### src/rtl/dm_arb_pkg.sv
// Shared types and constants for the data-memory arbiter (CPU port C vs. debug port D).
package dm_arb_pkg;

    localparam int DM_AW = 4;
    localparam int DM_DW = 8;

    typedef enum logic {
        ARB,
        LOCKED
    } arb_state_t;

    typedef enum logic [1:0] {
        OWN_NONE,
        OWN_CPU,
        OWN_DBG
    } owner_t;

endpackage

### src/rtl/dm_arbiter_if.sv
// Bus bundle between the two masters, the arbiter and the 16x8 data memory.
interface dm_arbiter_if #(
    parameter int AW = 4,
    parameter int DW = 8
);
    logic          cpu_req;
    logic          cpu_we;
    logic [AW-1:0] cpu_addr;
    logic [DW-1:0] cpu_wdata;
    logic          cpu_ready;
    logic          cpu_rvalid;
    logic [DW-1:0] cpu_rdata;

    logic          dbg_req;
    logic          dbg_we;
    logic [AW-1:0] dbg_addr;
    logic [DW-1:0] dbg_wdata;
    logic          dbg_lock;
    logic          dbg_ready;
    logic          dbg_rvalid;
    logic [DW-1:0] dbg_rdata;

    logic          dm_we;
    logic [AW-1:0] dm_addr;
    logic [DW-1:0] dm_wdata;
    logic [DW-1:0] dm_rdata;

    // Arbiter side.
    modport slave (
        input  cpu_req, cpu_we, cpu_addr, cpu_wdata,
        output cpu_ready, cpu_rvalid, cpu_rdata,
        input  dbg_req, dbg_we, dbg_addr, dbg_wdata, dbg_lock,
        output dbg_ready, dbg_rvalid, dbg_rdata,
        output dm_we, dm_addr, dm_wdata,
        input  dm_rdata
    );

    // Requesters and memory side.
    modport master (
        output cpu_req, cpu_we, cpu_addr, cpu_wdata,
        input  cpu_ready, cpu_rvalid, cpu_rdata,
        output dbg_req, dbg_we, dbg_addr, dbg_wdata, dbg_lock,
        input  dbg_ready, dbg_rvalid, dbg_rdata,
        input  dm_we, dm_addr, dm_wdata,
        output dm_rdata
    );

endinterface

### src/rtl/dm_arb_aging_ctr.sv
// Saturating count of consecutive cycles the debug port was denied.
module dm_arb_aging_ctr #(
    parameter int LIMIT = 3
) (
    input  logic clk,
    input  logic rst_n,
    input  logic inc,
    input  logic clr,
    output logic sat
);
    localparam int CW = $clog2(LIMIT + 1);

    logic [CW-1:0] cnt_q;

    assign sat = (cnt_q == CW'(LIMIT));

    // NOTE: sequential state uses non-blocking assignments so every register
    // samples pre-edge values, independent of process evaluation order.
    always_ff @(posedge clk or negedge rst_n) begin
        if (!rst_n) begin
            cnt_q <= '0;
        end else if (clr) begin
            cnt_q <= '0;
        end else if (inc && !sat) begin
            cnt_q <= cnt_q + 1'b1;
        end
    end

endmodule

### src/rtl/dm_arbiter.sv
// Two-master arbiter for the data memory; CPU has default priority, debug is aged in.
// Optional exclusive debug access is compiled in with `define DM_ARB_LOCK_EN.
module dm_arbiter
    import dm_arb_pkg::*;
#(
    parameter int AW         = DM_AW,
    parameter int DW         = DM_DW,
    parameter int WAIT_LIMIT = 3
) (
    input  logic        clk,
    input  logic        rst_n,
    dm_arbiter_if.slave bus
);
    arb_state_t    state_q, state_d;
    owner_t        rd_owner_q;
    logic          gnt_c, gnt_d;
    logic          locked, sat;
    logic [AW-1:0] mux_addr;
    logic [DW-1:0] mux_wdata;
    logic          mux_we;
    logic [DW-1:0] cpu_rdata_q, dbg_rdata_q;

    assign locked = (state_q == LOCKED);

    // Grants are gated by rst_n so nothing is accepted or written while in reset.
    // NOTE: every always_comb output gets a default first, so no path can infer a latch.
    always_comb begin
        gnt_c = 1'b0;
        gnt_d = 1'b0;
        if (rst_n) begin
            if (locked) begin
                gnt_d = bus.dbg_req;
            end else begin
                gnt_d = bus.dbg_req & (~bus.cpu_req | sat);
                gnt_c = bus.cpu_req & ~gnt_d;
            end
        end
    end

    always_comb begin
        mux_we    = 1'b0;
        mux_addr  = '0;
        mux_wdata = '0;
        if (gnt_d) begin
            mux_we    = bus.dbg_we;
            mux_addr  = bus.dbg_addr;
            mux_wdata = bus.dbg_wdata;
        end else if (gnt_c) begin
            mux_we    = bus.cpu_we;
            mux_addr  = bus.cpu_addr;
            mux_wdata = bus.cpu_wdata;
        end
    end

    assign bus.dm_we     = mux_we;
    assign bus.dm_addr   = mux_addr;
    assign bus.dm_wdata  = mux_wdata;
    assign bus.cpu_ready = gnt_c;
    assign bus.dbg_ready = gnt_d;

    dm_arb_aging_ctr #(.LIMIT(WAIT_LIMIT)) u_aging (
        .clk   (clk),
        .rst_n (rst_n),
        .inc   (bus.dbg_req & ~gnt_d),
        .clr   (gnt_d | ~bus.dbg_req | locked),
        .sat   (sat)
    );

    always_comb begin
        state_d = state_q;
`ifdef DM_ARB_LOCK_EN
        case (state_q)
            ARB:     if (gnt_d && bus.dbg_lock) state_d = LOCKED;
            LOCKED:  if (!bus.dbg_lock)         state_d = ARB;
            default: state_d = ARB;
        endcase
`else
        state_d = ARB;
`endif
    end

`ifndef DM_ARB_LOCK_EN
    logic unused_lock;
    assign unused_lock = bus.dbg_lock;
`endif

    always_ff @(posedge clk or negedge rst_n) begin
        if (!rst_n) begin
            state_q <= ARB;
        end else begin
            state_q <= state_d;
        end
    end

    // Read return: capture memory data for the reading owner; rvalid lasts one cycle.
    always_ff @(posedge clk or negedge rst_n) begin
        if (!rst_n) begin
            rd_owner_q  <= OWN_NONE;
            cpu_rdata_q <= '0;
            dbg_rdata_q <= '0;
        end else begin
            if (gnt_d && !bus.dbg_we) begin
                rd_owner_q  <= OWN_DBG;
                dbg_rdata_q <= bus.dm_rdata;
            end else if (gnt_c && !bus.cpu_we) begin
                rd_owner_q  <= OWN_CPU;
                cpu_rdata_q <= bus.dm_rdata;
            end else begin
                rd_owner_q  <= OWN_NONE;
            end
        end
    end

    assign bus.cpu_rvalid = (rd_owner_q == OWN_CPU);
    assign bus.dbg_rvalid = (rd_owner_q == OWN_DBG);
    assign bus.cpu_rdata  = cpu_rdata_q;
    assign bus.dbg_rdata  = dbg_rdata_q;

endmodule

### src/flat_wrapper.sv
// flat-port wrapper written by rule: the top's interface ports become plain ports
module dm_arbiter_flat import dm_arb_pkg::*;
#(
    parameter int AW         = DM_AW,
    parameter int DW         = DM_DW,
    parameter int WAIT_LIMIT = 3
)
  (clk, rst_n, bus_cpu_req, bus_cpu_we, bus_cpu_addr, bus_cpu_wdata, bus_cpu_ready, bus_cpu_rvalid, bus_cpu_rdata, bus_dbg_req, bus_dbg_we, bus_dbg_addr, bus_dbg_wdata, bus_dbg_lock, bus_dbg_ready, bus_dbg_rvalid, bus_dbg_rdata, bus_dm_we, bus_dm_addr, bus_dm_wdata, bus_dm_rdata);
  dm_arbiter_if #(.AW(AW), .DW(DW)) bus_i ();
  input  logic clk;
  input  logic rst_n;
  input wire logic [$bits(bus_i.cpu_req)-1:0] bus_cpu_req;
  input wire logic [$bits(bus_i.cpu_we)-1:0] bus_cpu_we;
  input wire logic [$bits(bus_i.cpu_addr)-1:0] bus_cpu_addr;
  input wire logic [$bits(bus_i.cpu_wdata)-1:0] bus_cpu_wdata;
  output wire logic [$bits(bus_i.cpu_ready)-1:0] bus_cpu_ready;
  output wire logic [$bits(bus_i.cpu_rvalid)-1:0] bus_cpu_rvalid;
  output wire logic [$bits(bus_i.cpu_rdata)-1:0] bus_cpu_rdata;
  input wire logic [$bits(bus_i.dbg_req)-1:0] bus_dbg_req;
  input wire logic [$bits(bus_i.dbg_we)-1:0] bus_dbg_we;
  input wire logic [$bits(bus_i.dbg_addr)-1:0] bus_dbg_addr;
  input wire logic [$bits(bus_i.dbg_wdata)-1:0] bus_dbg_wdata;
  input wire logic [$bits(bus_i.dbg_lock)-1:0] bus_dbg_lock;
  output wire logic [$bits(bus_i.dbg_ready)-1:0] bus_dbg_ready;
  output wire logic [$bits(bus_i.dbg_rvalid)-1:0] bus_dbg_rvalid;
  output wire logic [$bits(bus_i.dbg_rdata)-1:0] bus_dbg_rdata;
  output wire logic [$bits(bus_i.dm_we)-1:0] bus_dm_we;
  output wire logic [$bits(bus_i.dm_addr)-1:0] bus_dm_addr;
  output wire logic [$bits(bus_i.dm_wdata)-1:0] bus_dm_wdata;
  input wire logic [$bits(bus_i.dm_rdata)-1:0] bus_dm_rdata;
  assign bus_i.cpu_req = bus_cpu_req;
  assign bus_i.cpu_we = bus_cpu_we;
  assign bus_i.cpu_addr = bus_cpu_addr;
  assign bus_i.cpu_wdata = bus_cpu_wdata;
  assign bus_cpu_ready = bus_i.cpu_ready;
  assign bus_cpu_rvalid = bus_i.cpu_rvalid;
  assign bus_cpu_rdata = bus_i.cpu_rdata;
  assign bus_i.dbg_req = bus_dbg_req;
  assign bus_i.dbg_we = bus_dbg_we;
  assign bus_i.dbg_addr = bus_dbg_addr;
  assign bus_i.dbg_wdata = bus_dbg_wdata;
  assign bus_i.dbg_lock = bus_dbg_lock;
  assign bus_dbg_ready = bus_i.dbg_ready;
  assign bus_dbg_rvalid = bus_i.dbg_rvalid;
  assign bus_dbg_rdata = bus_i.dbg_rdata;
  assign bus_dm_we = bus_i.dm_we;
  assign bus_dm_addr = bus_i.dm_addr;
  assign bus_dm_wdata = bus_i.dm_wdata;
  assign bus_i.dm_rdata = bus_dm_rdata;
  dm_arbiter #(.AW(AW), .DW(DW), .WAIT_LIMIT(WAIT_LIMIT)) u_core (.clk(clk), .rst_n(rst_n), .bus(bus_i));
endmodule
### config.mk
export PLATFORM = asap7
export DESIGN_NAME = dm_arbiter_flat
export DESIGN_NICKNAME = d
export VERILOG_FILES = /design/src/rtl/dm_arb_pkg.sv /design/src/rtl/dm_arbiter_if.sv /design/src/rtl/dm_arb_aging_ctr.sv /design/src/rtl/dm_arbiter.sv /design/src/flat_wrapper.sv
export SDC_FILE = /design/constraint.sdc
export NUM_CORES = 1
export LEC_CHECK = 0
export BUFFER_PORTS_ARGS = -buffer_cell BUFx2_ASAP7_75t_R
export CORE_ASPECT_RATIO = 1.25
export CORE_UTILIZATION = 44
export CORNER = WC
export DETAILED_ROUTE_END_ITERATION = 6
export PLACE_DENSITY = 0.89
export SLEW_MARGIN = 20
export SYNTH_ARGS = -nofsm -noshare
export SYNTH_HDL_FRONTEND = slang
export SYNTH_SLANG_ARGS = --single-unit
### constraint.sdc
# times in ps, capacitances in fF
create_clock -name clk -period 440 [get_ports clk]
set_clock_uncertainty 5 [all_clocks]
set_input_delay 88 -clock clk [delete_from_list [all_inputs] [get_ports clk]]
set_output_delay 88 -clock clk [all_outputs]
set_load 1 [all_outputs]
# After elaboration in Yosys (flattened, before gate mapping)
# Cells that the tools add are included.
# op_classes
add_sub_neg,1
eq_ne,3
n_mux,12
bitwise,10
n_reduce_logical,8
# op_table
cell,n
two-way mux 8 bit,2
two-way mux 4 bit,2
two-way mux 2 bit,3
two-way mux 1 bit,5
inverter 1 bit,5
equality test 2 bit (second input constant),2
AND 1 bit,3
logical AND 1 bit,3
logical NOT 1 bit,3
adder 2 x 1 -> 2 bit (second input constant),1
equality test 2 x 1 -> 1 bit (second input constant),1
bitwise OR 1 bit,2
AND reduction 2 bit,1
nonzero test 2 bit,1
# word_totals
register_bits,20
in_bits,39
word_cells,38

# Logic depth before layout (Yosys ltp)
# Gate-level depths: netlist of run 1.
# logic_depth
word_depth,9
ltp_mapped,5

# Modules after synthesis
# From an unflattened synthesis of run 1, not the netlist that was laid out.
# hier_totals
cells_unflattened,109
area_unflattened_um2,15.426
# modules_own_cells
module,instances,cells_each,area_per_inst_um2
dm_arbiter,1,99,13.982
dm_arb_aging_ctr,1,10,1.443

# Least setup slack after synthesis of run 1
# OpenSTA, ideal clock, no wires.
# synth_timing
kind,reg-to-output
start,reg u_core.u_aging.cnt_q[1]
end,out bus_dm_wdata[0]
arrival_ps,304.5
required_time_ps,347.0
setup_slack_ps,42.5
stages_incl_launch_ff,6
path_cell_list,DFFASRHQNx1 > OA21x2 > INVx1 > AND3x1 > BUFx3 > AO22x2
# synth_between
word_cells_on_any_way,9
# synth_lines
element,line_no,rtl
start: declaration,dm_arb_aging_ctr.sv:13,logic [CW-1:0] cnt_q;
start signal: assignment,dm_arb_aging_ctr.sv:25,cnt_q <= cnt_q + 1'b1;
equality test 2 bit,dm_arb_aging_ctr.sv:15,assign sat = (cnt_q == CW'(LIMIT));
bitwise OR 1 bit,dm_arbiter.sv:34,gnt_d = bus.dbg_req & (~bus.cpu_req | sat);
AND 1 bit,dm_arbiter.sv:34,
two-way mux 1 bit,dm_arbiter.sv:30,if (rst_n) begin
named net bus_dbg_ready,flat_wrapper.sv:24,output wire logic [$bits(bus_i.dbg_ready)-1:0] bus_dbg_ready;
two-way mux 8 bit,dm_arbiter.sv:44,if (gnt_d) begin
end: declaration,flat_wrapper.sv:29,output wire logic [$bits(bus_i.dm_wdata)-1:0] bus_dm_wdata;
# The timed path passes the listed nets, and every way through them passes these cells.

# Worst setup path in the final report of run 1
# layout_timing
start,reg u_core.u_aging.cnt_q[1]
end,out bus_dm_wdata[6]
# layout_between
elab_chain_cells,8
word_cells_on_any_way,9
# layout_lines
element,line_no,rtl
equality test 2 bit (*),dm_arb_aging_ctr.sv:15,
bitwise OR 1 bit (*),dm_arbiter.sv:34,
AND 1 bit (*),dm_arbiter.sv:34,
inverter 1 bit,dm_arbiter.sv:35,gnt_c = bus.cpu_req & ~gnt_d;
AND 1 bit,dm_arbiter.sv:35,
two-way mux 1 bit,dm_arbiter.sv:30,
two-way mux 8 bit,dm_arbiter.sv:48,end else if (gnt_c) begin
two-way mux 8 bit (*),dm_arbiter.sv:44,
# Every way passes the cells marked *; elsewhere a longest branch is shown, timed or not.

==> flow_metrics.env, run 1 <==
export IMPL_status="finished with violations"
export IMPL_violations="setup timing"
export IMPL_hpwl_um=320.1
export IMPL_p_leak_nw=257.7
export IMPL_critPathSlowestCell="DFFASRHQNx1"
export IMPL_via_count=1311
export IMPL_fillers=167
export IMPL_drcViolationCount=0
export IMPL_grt_setup_unrepaired="yes"
export IMPL_p_per_area_mw_per_mm2=4735
export IMPL_wl_per_cell_um=1.596
export IMPL_grt_pass1_wl_um=638
export IMPL_antennaDiodeCount=0
export IMPL_postRouteAntennaNets=0
export IMPL_io_pins=72
export IMPL_clk_insertion_delay_late_ps=67
export IMPL_layout_nets=244
export IMPL_mostFrequentLayoutCell="BUFx2"
export IMPL_drtIter0Drc=12
export IMPL_synth_seq_area_share_pct=50.29
export IMPL_postSynthAreaPerCell_sq_um=0.1464
export IMPL_drive_gt1_share_pct=63.73
export IMPL_synth_comb_area_leader="compound AO/OA/AOI/OAI gates"
export IMPL_drt_wl_total_um=399
export IMPL_viasPerCell=5.244
export IMPL_fmax_mhz=2164
export IMPL_final_cell_mix="66 x BUFx2, 20 x INVx1, 20 x DFFASRHQNx1, 20 x TIEHIx1, 16 x BUFx3"
export IMPL_path_cells="BUFx3 -> NOR2x2 -> AOI21x1 -> BUFx3 -> AO22x2 -> BUFx3"
export IMPL_grt_pass1_vias=1414
export IMPL_die_w_um=7.235
export IMPL_max_clock_path_buffers=2
export IMPL_timing_final_crit_period_ps=462.1
export IMPL_arrival_ps=369
export IMPL_tightest_slew_ps=122.4
export IMPL_finalCritPeriodShare_pct=105.0
export IMPL_worstPathMaxFanout=7
export IMPL_dieHeight_um=8.544
export IMPL_root_buffer="BUFx2"
export IMPL_vdd_ir_drop_max_mv=3.171
export IMPL_final_max_slew_viol_count=0
export IMPL_wl_m2_um=118
export IMPL_synth_cell_types=22
export IMPL_synthSimpleGateAreaFrac_pct=12.86
export IMPL_dieArea_sq_um=61.82
export IMPL_setup_viol=13
export IMPL_pre_cts_ws_ps=16.03
export IMPL_cp_required_ps=347
export IMPL_core_area_sq_um=32.19
export IMPL_synthXorXnorAreaFrac_pct=0
export IMPL_path_buf_inv=3
export IMPL_yosys_warnings=1
export IMPL_port_buffers=70
export IMPL_setup_worst_path_end_class="primary output"
export IMPL_setup_slack_ps=-22.08
export IMPL_start_kind="flop"
export IMPL_crit_family="buffers and inverters"
export IMPL_path_class="reg -> out"
export IMPL_slowest_delay_ps=108
export IMPL_syn_area_sq_um=15.08
export IMPL_start_util_pct=46.83
export IMPL_cap_violations=0
export IMPL_fin_util_pct=74.37
export IMPL_grt_start_max_net_pins=19
export IMPL_finalWeightedCongestion=0.5735
export IMPL_grt_overflow=0
export IMPL_whs_ps=23.11
export IMPL_synth_compound_area_share_pct=27.47
export IMPL_slew_headroom_pct=61.74
export IMPL_hp_class="in -> async"
export IMPL_synthAdderAreaFrac_pct=0
export IMPL_hold_viol_final=0
export IMPL_netlist_instances=103
export IMPL_cts_tree="done"
export IMPL_first_pass_iters=3
export IMPL_grt_total_usage_pct=8.284
export IMPL_htreeDepth=1
export IMPL_cts_made_buffers=3
export IMPL_wl_m4_um=78
export IMPL_cpMostUsedCell="BUFx3"
export IMPL_area_growth_synth_to_final_pct=58.80
export IMPL_synth_seq_cells=20
export IMPL_routed_wl_m3_um=189
export IMPL_cts_sinks=20
export IMPL_clk_pin_slew_ps=51
export IMPL_rows=23
-- what timing repair did --
item                                    CTS  global route
pin swaps                                 4             3
gates resized for setup                  24             2
endpoints found under the hold margin     0             2
gates cloned                              2             0
setup buffers                             4             0
hold buffers                              0             1
endpoints found under the setup margin   15            13
-- synthesized netlist by cell type --
| master | instances | area (sq um) |
|---|---|---|
| AO211x2 | 1 | 0.2333 |
| INVx4 | 1 | 0.08748 |
| AOI21x1 | 1 | 0.1166 |
| AO21x1 | 7 | 0.6124 |
| INVx2 | 1 | 0.05832 |
| AND2x2 | 15 | 1.312 |
| AO22x2 | 7 | 1.021 |
| AOI211x1 | 2 | 0.3499 |
| TIEHIx1 | 1 | 0.04374 |
| OA21x2 | 3 | 0.3062 |
| NOR2x1 | 2 | 0.1750 |
| BUFx3 | 1 | 0.08748 |
| DFFASRHQNx1 | 20 | 7.582 |
| OR2x2 | 2 | 0.1750 |
| BUFx2 | 1 | 0.07290 |
| OR4x1 | 1 | 0.1021 |
| AND3x1 | 1 | 0.08748 |
| BUFx6f | 1 | 0.1458 |
| AO21x2 | 7 | 0.7144 |
| NAND2x1 | 1 | 0.08748 |
| INVx1 | 21 | 0.9185 |
| AO22x1 | 6 | 0.7873 |
-- flip-flops by register name, indices dropped and copies added (netlist names) --
name,flops
u_core.bus.cpu_rdata,8
u_core.u_aging.cnt_q,2
u_core.rd_owner_q,2
u_core.bus.dbg_rdata,8
-- logic make-up after synthesis --
family                 after synthesis
and+or+nand+nor                     22
other                                1
AOI/OAI and AO/OA                   34
DFF                                 20
buffers and inverters               26
-- path summary, 6_finish.rpt --
check / endpoint / slack, ps / depth (start not counted) / from
setup / recovery: bus_dm_wdata[6] / -22 / 6 / u_core.u_aging.cnt_q[1]
hold reg to reg: u_core.bus.dbg_rdata[4] / 101 / 2 / u_core.bus.dbg_rdata[4]
setup reg to reg: u_core.bus.dbg_rdata[6] / 68 / 4 / u_core.u_aging.cnt_q[1]
min in group clk: u_core.bus.cpu_rdata[6] / 39 / 2 / bus_dm_rdata[6]
hold / removal: u_core.u_aging.cnt_q[1] / 23 / 2 / rst_n
max in group asynchronous: u_core.rd_owner_q[1] / 293 / 3 / rst_n
-- metal layers --
layer,track usage (%),share of wire (%),vias to the layer above
M6,0,0,0
M4,7.384,20,18
M2,13.96,30,653
M5,1.547,3.3,0
M1,-,-,518
M7,0,0,-
M3,17.71,47,122
-- where the power goes --
part | switching, W | internal (W)
clock network | 0.0000124 | 0.0000115
logic | 0.0000183 | 0.0000262
registers | 0.00000219 | 0.0000425
-- metrics by stage --
| step | power (W) | cell area [sq um] | TNS (ps) | instances |
|---|---|---|---|---|
| 5_1_grt | 0.0001172 | 23.94 | -352.8 | 250 |
| 2_1_floorplan | 0.00006966 | 15.91 | 0 | 122 |
| 4_1_cts | 0.0001134 | 23.84 | -164.5 | 249 |
| 3_5_place_dp | 0.00008748 | 22.34 | 0 | 239 |
| 3_3_place_gp | 0.00008646 | 22.34 | 0 | 239 |
| 6_report | 0.0001134 | 23.94 | -222.6 | 250 |
-- final cells by class --
cell class	count	area [sq um]	area share, %
Clock buffer	4	0.3937	1.644
Inverter	23	1.079	4.507
Multi-Input combinational cell	57	6.532	27.28
Sequential cell	20	7.582	31.67
Tap cell	46	1.341	5.603
Tie cell	20	0.8748	3.654
Timing Repair Buffer	80	6.138	25.64
(Power assumes the default switching activity.)
==> inputs of run 2 (changes only) <==
Settings changed: RECOVER_POWER set to 50.
==> run 2 against run 1 <==
Net effect: the flow still finishes with violations (setup timing); via count unchanged; final area hardly changed; wire length unchanged; sequential share of layout area about the same; maximum frequency stayed put; count of clock-buffer cells in the layout is the same; highest routed layer unchanged.
==> flow_metrics.env, run 2 (same netlist as run 1, synthesis figures left out) <==
export IMPL_finalPower_w=0.0001133
export IMPL_clk_pin_slew_ps=51
export IMPL_grt_overflow=0
export IMPL_reg2reg_to="u_core.bus.dbg_rdata[6]"
export IMPL_path_cells="BUFx3 -> NOR2x2 -> AOI21x1 -> BUFx3 -> AO22x2 -> BUFx3"
export IMPL_drtIter0Drc=12
export IMPL_r2r_start="u_core.u_aging.cnt_q[1]"
export IMPL_port_buffers=70
export IMPL_violations="setup timing"
export IMPL_rows=23
export IMPL_placedCellCount=239
export IMPL_pwr_share_seq_pct=39.5
export IMPL_hp_class="in -> async"
export IMPL_post_route_cell_area_sq_um=23.93
export IMPL_antennaDiodeCount=0
export IMPL_core_area_sq_um=32.19
export IMPL_cpMostUsedCell="BUFx3"
export IMPL_area_growth_synth_to_final_pct=58.70
export IMPL_drive_gt1_share_pct=63.24
export IMPL_setup_viol=13
export IMPL_htreeDepth=1
export IMPL_timing_final_crit_period_ps=462.1
export IMPL_status="finished with violations"
export IMPL_grt_setup_unrepaired="yes"
export IMPL_root_buffer="BUFx2"
export IMPL_m4_usage_pct=7.384
export IMPL_worstPathMaxFanout=7
export IMPL_dieHeight_um=8.544
export IMPL_drt_wl_total_um=399
export IMPL_wl_per_cell_um=1.596
export IMPL_grt_pass1_vias=1414
export IMPL_fmax_mhz=2164
export IMPL_placed_area_sq_um=22.34
export IMPL_critPathSlowestCell="DFFASRHQNx1"
export IMPL_p_switching_w=0.00003290
export IMPL_rrSetupSlack_ps=70
export IMPL_crit_family="buffers and inverters"
export IMPL_final_cells=250
export IMPL_fin_util_pct=74.32
export IMPL_hold_viol_final=0
export IMPL_die_w_um=7.235
export IMPL_grt_total_usage_pct=8.284
export IMPL_p_int_w=0.00008015
export IMPL_start_util_pct=46.83
export IMPL_slowest_delay_ps=108
export IMPL_clk_insertion_delay_late_ps=67
export IMPL_viasPerCell=5.244
export IMPL_finalCritPeriodShare_pct=105.0
export IMPL_max_clock_path_buffers=2
export IMPL_r2r_cells=4
export IMPL_postRouteAntennaNets=0
export IMPL_whs_ps=23.11
export IMPL_use_m2_pct=13.96
export IMPL_cp_required_ps=347
export IMPL_slew_headroom_pct=61.74
export IMPL_setup_slack_ps=-22.08
export IMPL_via_count=1311
export IMPL_p_clk_share_pct=21.1
export IMPL_p_per_area_mw_per_mm2=4736
export IMPL_cts_sinks=20
export IMPL_final_max_slew_viol_count=0
export IMPL_first_pass_iters=3
export IMPL_path_class="reg -> out"
export IMPL_grt_pass1_wl_um=638
export IMPL_tightest_slew_ps=122.4
export IMPL_final_cell_mix="66 x BUFx2, 21 x INVx1, 20 x DFFASRHQNx1, 20 x TIEHIx1, 16 x BUFx3"
export IMPL_path_buf_inv=3
export IMPL_mostFrequentLayoutCell="BUFx2"
export IMPL_top_usage_layer="M3"
export IMPL_finalWeightedCongestion=0.5735
export IMPL_power_frac_comb_pct=39.4
export IMPL_cts_tree="done"
export IMPL_hpwl_um=320.1
export IMPL_arrival_ps=369
export IMPL_io_pins=72
export IMPL_cts_made_buffers=3
export IMPL_dieArea_sq_um=61.82
export IMPL_swShare_pct=29.03
export IMPL_start_kind="flop"
export IMPL_vdd_ir_drop_max_mv=3.167
export IMPL_grt_start_max_net_pins=19
export IMPL_setup_worst_path_end_class="primary output"
export IMPL_layout_nets=244
export IMPL_p_leak_nw=257.4
export IMPL_cap_violations=0
export IMPL_m3_usage_pct=17.71
export IMPL_drcViolationCount=0
-- run 2: cell count changes in the layout (fill, tap and decap cells not counted) --
cell   change
INVx1      +1
INVx2      -1
-- run 2: power groups by stage --
| stage | combinational [W] | clock [W] | sequential [W] |
|---|---|---|---|
| after detailed placement | 0.0000417 | 0 | 0.0000458 |
| final | 0.0000447 | 0.0000239 | 0.0000447 |
| after global routing | 0.0000471 | 0.0000251 | 0.0000450 |
| after global placement | 0.0000408 | 0 | 0.0000456 |
| after floorplan | 0.0000239 | 0 | 0.0000458 |
| after CTS | 0.0000447 | 0.0000239 | 0.0000448 |
-- run 2: routing by layer --
| layer | routed length (um) | vias to the layer above | share of wire [%] |
|---|---|---|---|
| M4 | 78 | 18 | 20 |
| M6 | 0 | 0 | 0 |
| M3 | 189 | 122 | 47 |
| M5 | 13 | 0 | 3.3 |
| M2 | 118 | 653 | 30 |
| M1 | - | 518 | - |
| M7 | 0 | - | 0 |
-- run 2: how the worst max path moves through the flow --
stage	startpoint	endpoint	slack, ps	depth (start not counted)
floorplan	u_core.u_aging.cnt_q[1]	bus_dm_wdata[0]	42	5
global placement	bus_cpu_req	bus_dm_wdata[7]	28	6
detailed placement	bus_cpu_req	bus_dm_addr[0]	16	6
CTS	u_core.u_aging.cnt_q[1]	bus_dm_wdata[6]	-17	6
global route	u_core.u_aging.cnt_q[1]	bus_dm_wdata[2]	-32	6
finish	u_core.u_aging.cnt_q[1]	bus_dm_wdata[6]	-22	6
-- run 2: repair_timing --
action / CTS / global route
setup buffers: 4 / 0
hold buffers: 0 / 1
resized for setup: 24 / 2
gates cloned: 2 / 0
setup endpoints to repair: 15 / 13
pin swaps: 4 / 3
hold endpoints to repair: 0 / 2
-- run 2: area by class of cell --
cell class / count / area, sq um
clock buffers: 4 / 0.3937
fillers: 168 / 8.267
inverters: 23 / 1.064
multi-input cells: 57 / 6.532
flip-flops and latches: 20 / 7.582
well taps: 46 / 1.341
tie cells: 20 / 0.8748
repair buffers: 80 / 6.138
-- run 2: metrics by stage --
step / TNS, ps / setup WS (ps)
floorplan: 0 / 42.47
global placement: 0 / 27.61
detailed placement: 0 / 16.03
CTS: -164.5 / -16.68
global route: -365.0 / -31.74
finish: -237.6 / -22.08
==> inputs of run 3 (changes only) <==
Settings changed: BUFFER_PORTS_ARGS -buffer_cell BUFx2_ASAP7_75t_R to not set, CORE_UTILIZATION 44 to 60, DONT_BUFFER_PORTS set to 1, PLACE_DENSITY 0.89 to 0.87.
==> run 3 against run 2 <==
Net effect: the flow now finishes without violations; sequential cell count unchanged; register-to-register slack got worse by 8 ps; clock power increased by 2%; largest power group unchanged; maximum frequency increased by 6.8%; critical path type unchanged.
==> flow_metrics.env, run 3 (same netlist as run 1, synthesis figures left out) <==
export IMPL_first_pass_iters=2
export IMPL_p_leak_nw=161.5
export IMPL_drtIter0Drc=20
export IMPL_tightest_slew_ps=133.2
export IMPL_wl_per_cell_um=2.123
export IMPL_whs_ps=7.494
export IMPL_critPathSlowestCell="DFFASRHQNx1"
export IMPL_setup_worst_path_end_class="primary output"
export IMPL_hp_class="in -> reg"
export IMPL_vdd_ir_drop_max_mv=2.716
export IMPL_start_kind="flop"
export IMPL_multi_input_area_sq_um=6.765
export IMPL_fillers=112
export IMPL_final_cell_mix="20 x INVx1, 20 x DFFASRHQNx1, 20 x TIEHIx1"
export IMPL_status="complete, no violations"
export IMPL_path_buf_inv=1
export IMPL_grt_start_max_net_pins=21
export IMPL_core_area_sq_um=23.91
export IMPL_hold_viol_final=0
export IMPL_final_max_slew_viol_count=0
export IMPL_via_count=1123
export IMPL_routed_top_layer="M5"
export IMPL_port_buffers=0
export IMPL_path_class="reg -> out"
export IMPL_cts_made_buffers=3
export IMPL_cts_sinks=20
export IMPL_root_buffer="BUFx2"
export IMPL_postRouteAntennaNets=0
export IMPL_wl_m4_um=41
export IMPL_max_clock_path_buffers=2
export IMPL_viasPerCell=6.567
export IMPL_finalWeightedCongestion=0.5373
export IMPL_wl_m2_um=95
export IMPL_cp_required_ps=347
export IMPL_crit_family="flip-flops"
export IMPL_reg2reg_to="u_core.bus.dbg_rdata[2]"
export IMPL_routed_wl_m3_um=176
export IMPL_hold_path_endpoint="u_core.bus.cpu_rdata[1]"
export IMPL_min_from="bus_dm_rdata[1]"
export IMPL_finalCritPeriodShare_pct=98.37
export IMPL_cap_violations=0
export IMPL_drcViolationCount=0
export IMPL_grt_pass1_vias=1124
export IMPL_fmax_mhz=2310
export IMPL_path_cells="OA21x2 -> INVx2 -> AND3x4 -> AO22x2"
export IMPL_io_pins=72
export IMPL_layout_nets=171
export IMPL_p_per_area_mw_per_mm2=5393
export IMPL_timing_final_crit_period_ps=432.8
export IMPL_clk_insertion_delay_late_ps=69
export IMPL_cts_tree="done"
export IMPL_grt_total_usage_pct=8.721
export IMPL_slowest_delay_ps=109
export IMPL_worstPathMaxFanout=7
export IMPL_drive_gt1_share_pct=43.51
export IMPL_rrSetupSlack_ps=62
export IMPL_area_growth_synth_to_final_pct=21.08
export IMPL_drt_wl_total_um=363
export IMPL_slew_headroom_pct=58.39
export IMPL_r2r_cells=4
export IMPL_clk_pin_slew_ps=54
export IMPL_antennaDiodeCount=0
export IMPL_die_w_um=6.483
export IMPL_seqCellArea_sq_um=7.582
export IMPL_htreeDepth=1
export IMPL_rows=20
export IMPL_grt_pass1_wl_um=539
export IMPL_start_util_pct=63.05
export IMPL_hpwl_um=273.7
export IMPL_finalPower_w=0.00009845
export IMPL_arrival_ps=340
export IMPL_cp_startpoint="u_core.u_aging.cnt_q[1]"
export IMPL_r2r_start="u_core.u_aging.cnt_q[1]"
export IMPL_whs_path_depth=1
export IMPL_grt_overflow=0
export IMPL_setup_viol=0
export IMPL_post_route_cell_area_sq_um=18.25
export IMPL_dieArea_sq_um=49.30
export IMPL_dieHeight_um=7.604
export IMPL_placed_area_sq_um=16.91
## run 3: per-layer routing
metal / track usage, % / up-vias
M7: 0 / -
M6: 0 / 0
M2: 14.75 / 556
M1: - / 376
M3: 18.26 / 130
M4: 4.199 / 61
M5: 5.812 / 0
## run 3: where the power goes
part	switching, W	leakage (nW)	internal (W)	total, W
clock network	0.0000128	6.13	0.0000115	0.0000243
registers	0.00000218	45.3	0.0000425	0.0000447
logic	0.0000144	110	0.0000149	0.0000294
total	0.0000294	162	0.0000689	0.0000984
## run 3: worst max path at each step
stage | slack [ps] | cells after the start | to
floorplan | 42 | 5 | bus_dm_wdata[0]
global placement | 46 | 4 | bus_dm_wdata[7]
detailed placement | 30 | 4 | bus_dm_wdata[7]
CTS | 2 | 4 | bus_dm_wdata[7]
global route | -3 | 4 | bus_dm_we
finish | 7 | 4 | bus_dm_we
## run 3: metrics by stage
stage / TNS [ps] / cells / setup WS, ps / util, %
after global routing: -9.533 / 171 / -3.287 / 76.34
after detailed placement: 0 / 161 / 29.60 / 70.73
final: 0 / 171 / 7.170 / 76.34
after floorplan: 0 / 122 / 42.47 / -
after CTS: 0 / 167 / 2.099 / 74.33
after global placement: 0 / 161 / 46.19 / 70.73
## run 3: area by class of cell
cell class                 instances  share of cell area (%)
sequential                        20                   41.53
inverter                          23                   5.911
multi-input combinational         59                   37.06
tap                               40                   6.390
clock buffer                       4                   2.157
tie                               20                   4.792
timing repair buffer               5                   2.157
## run 3: what timing repair did
action                                  CTS  global route
pin swaps                                 9             2
cloned                                    1             2
gates resized for setup                  10             3
hold buffers                              1             0
hold endpoints to repair                 20             0
setup buffers                             0             2
endpoints found under the setup margin   13            13
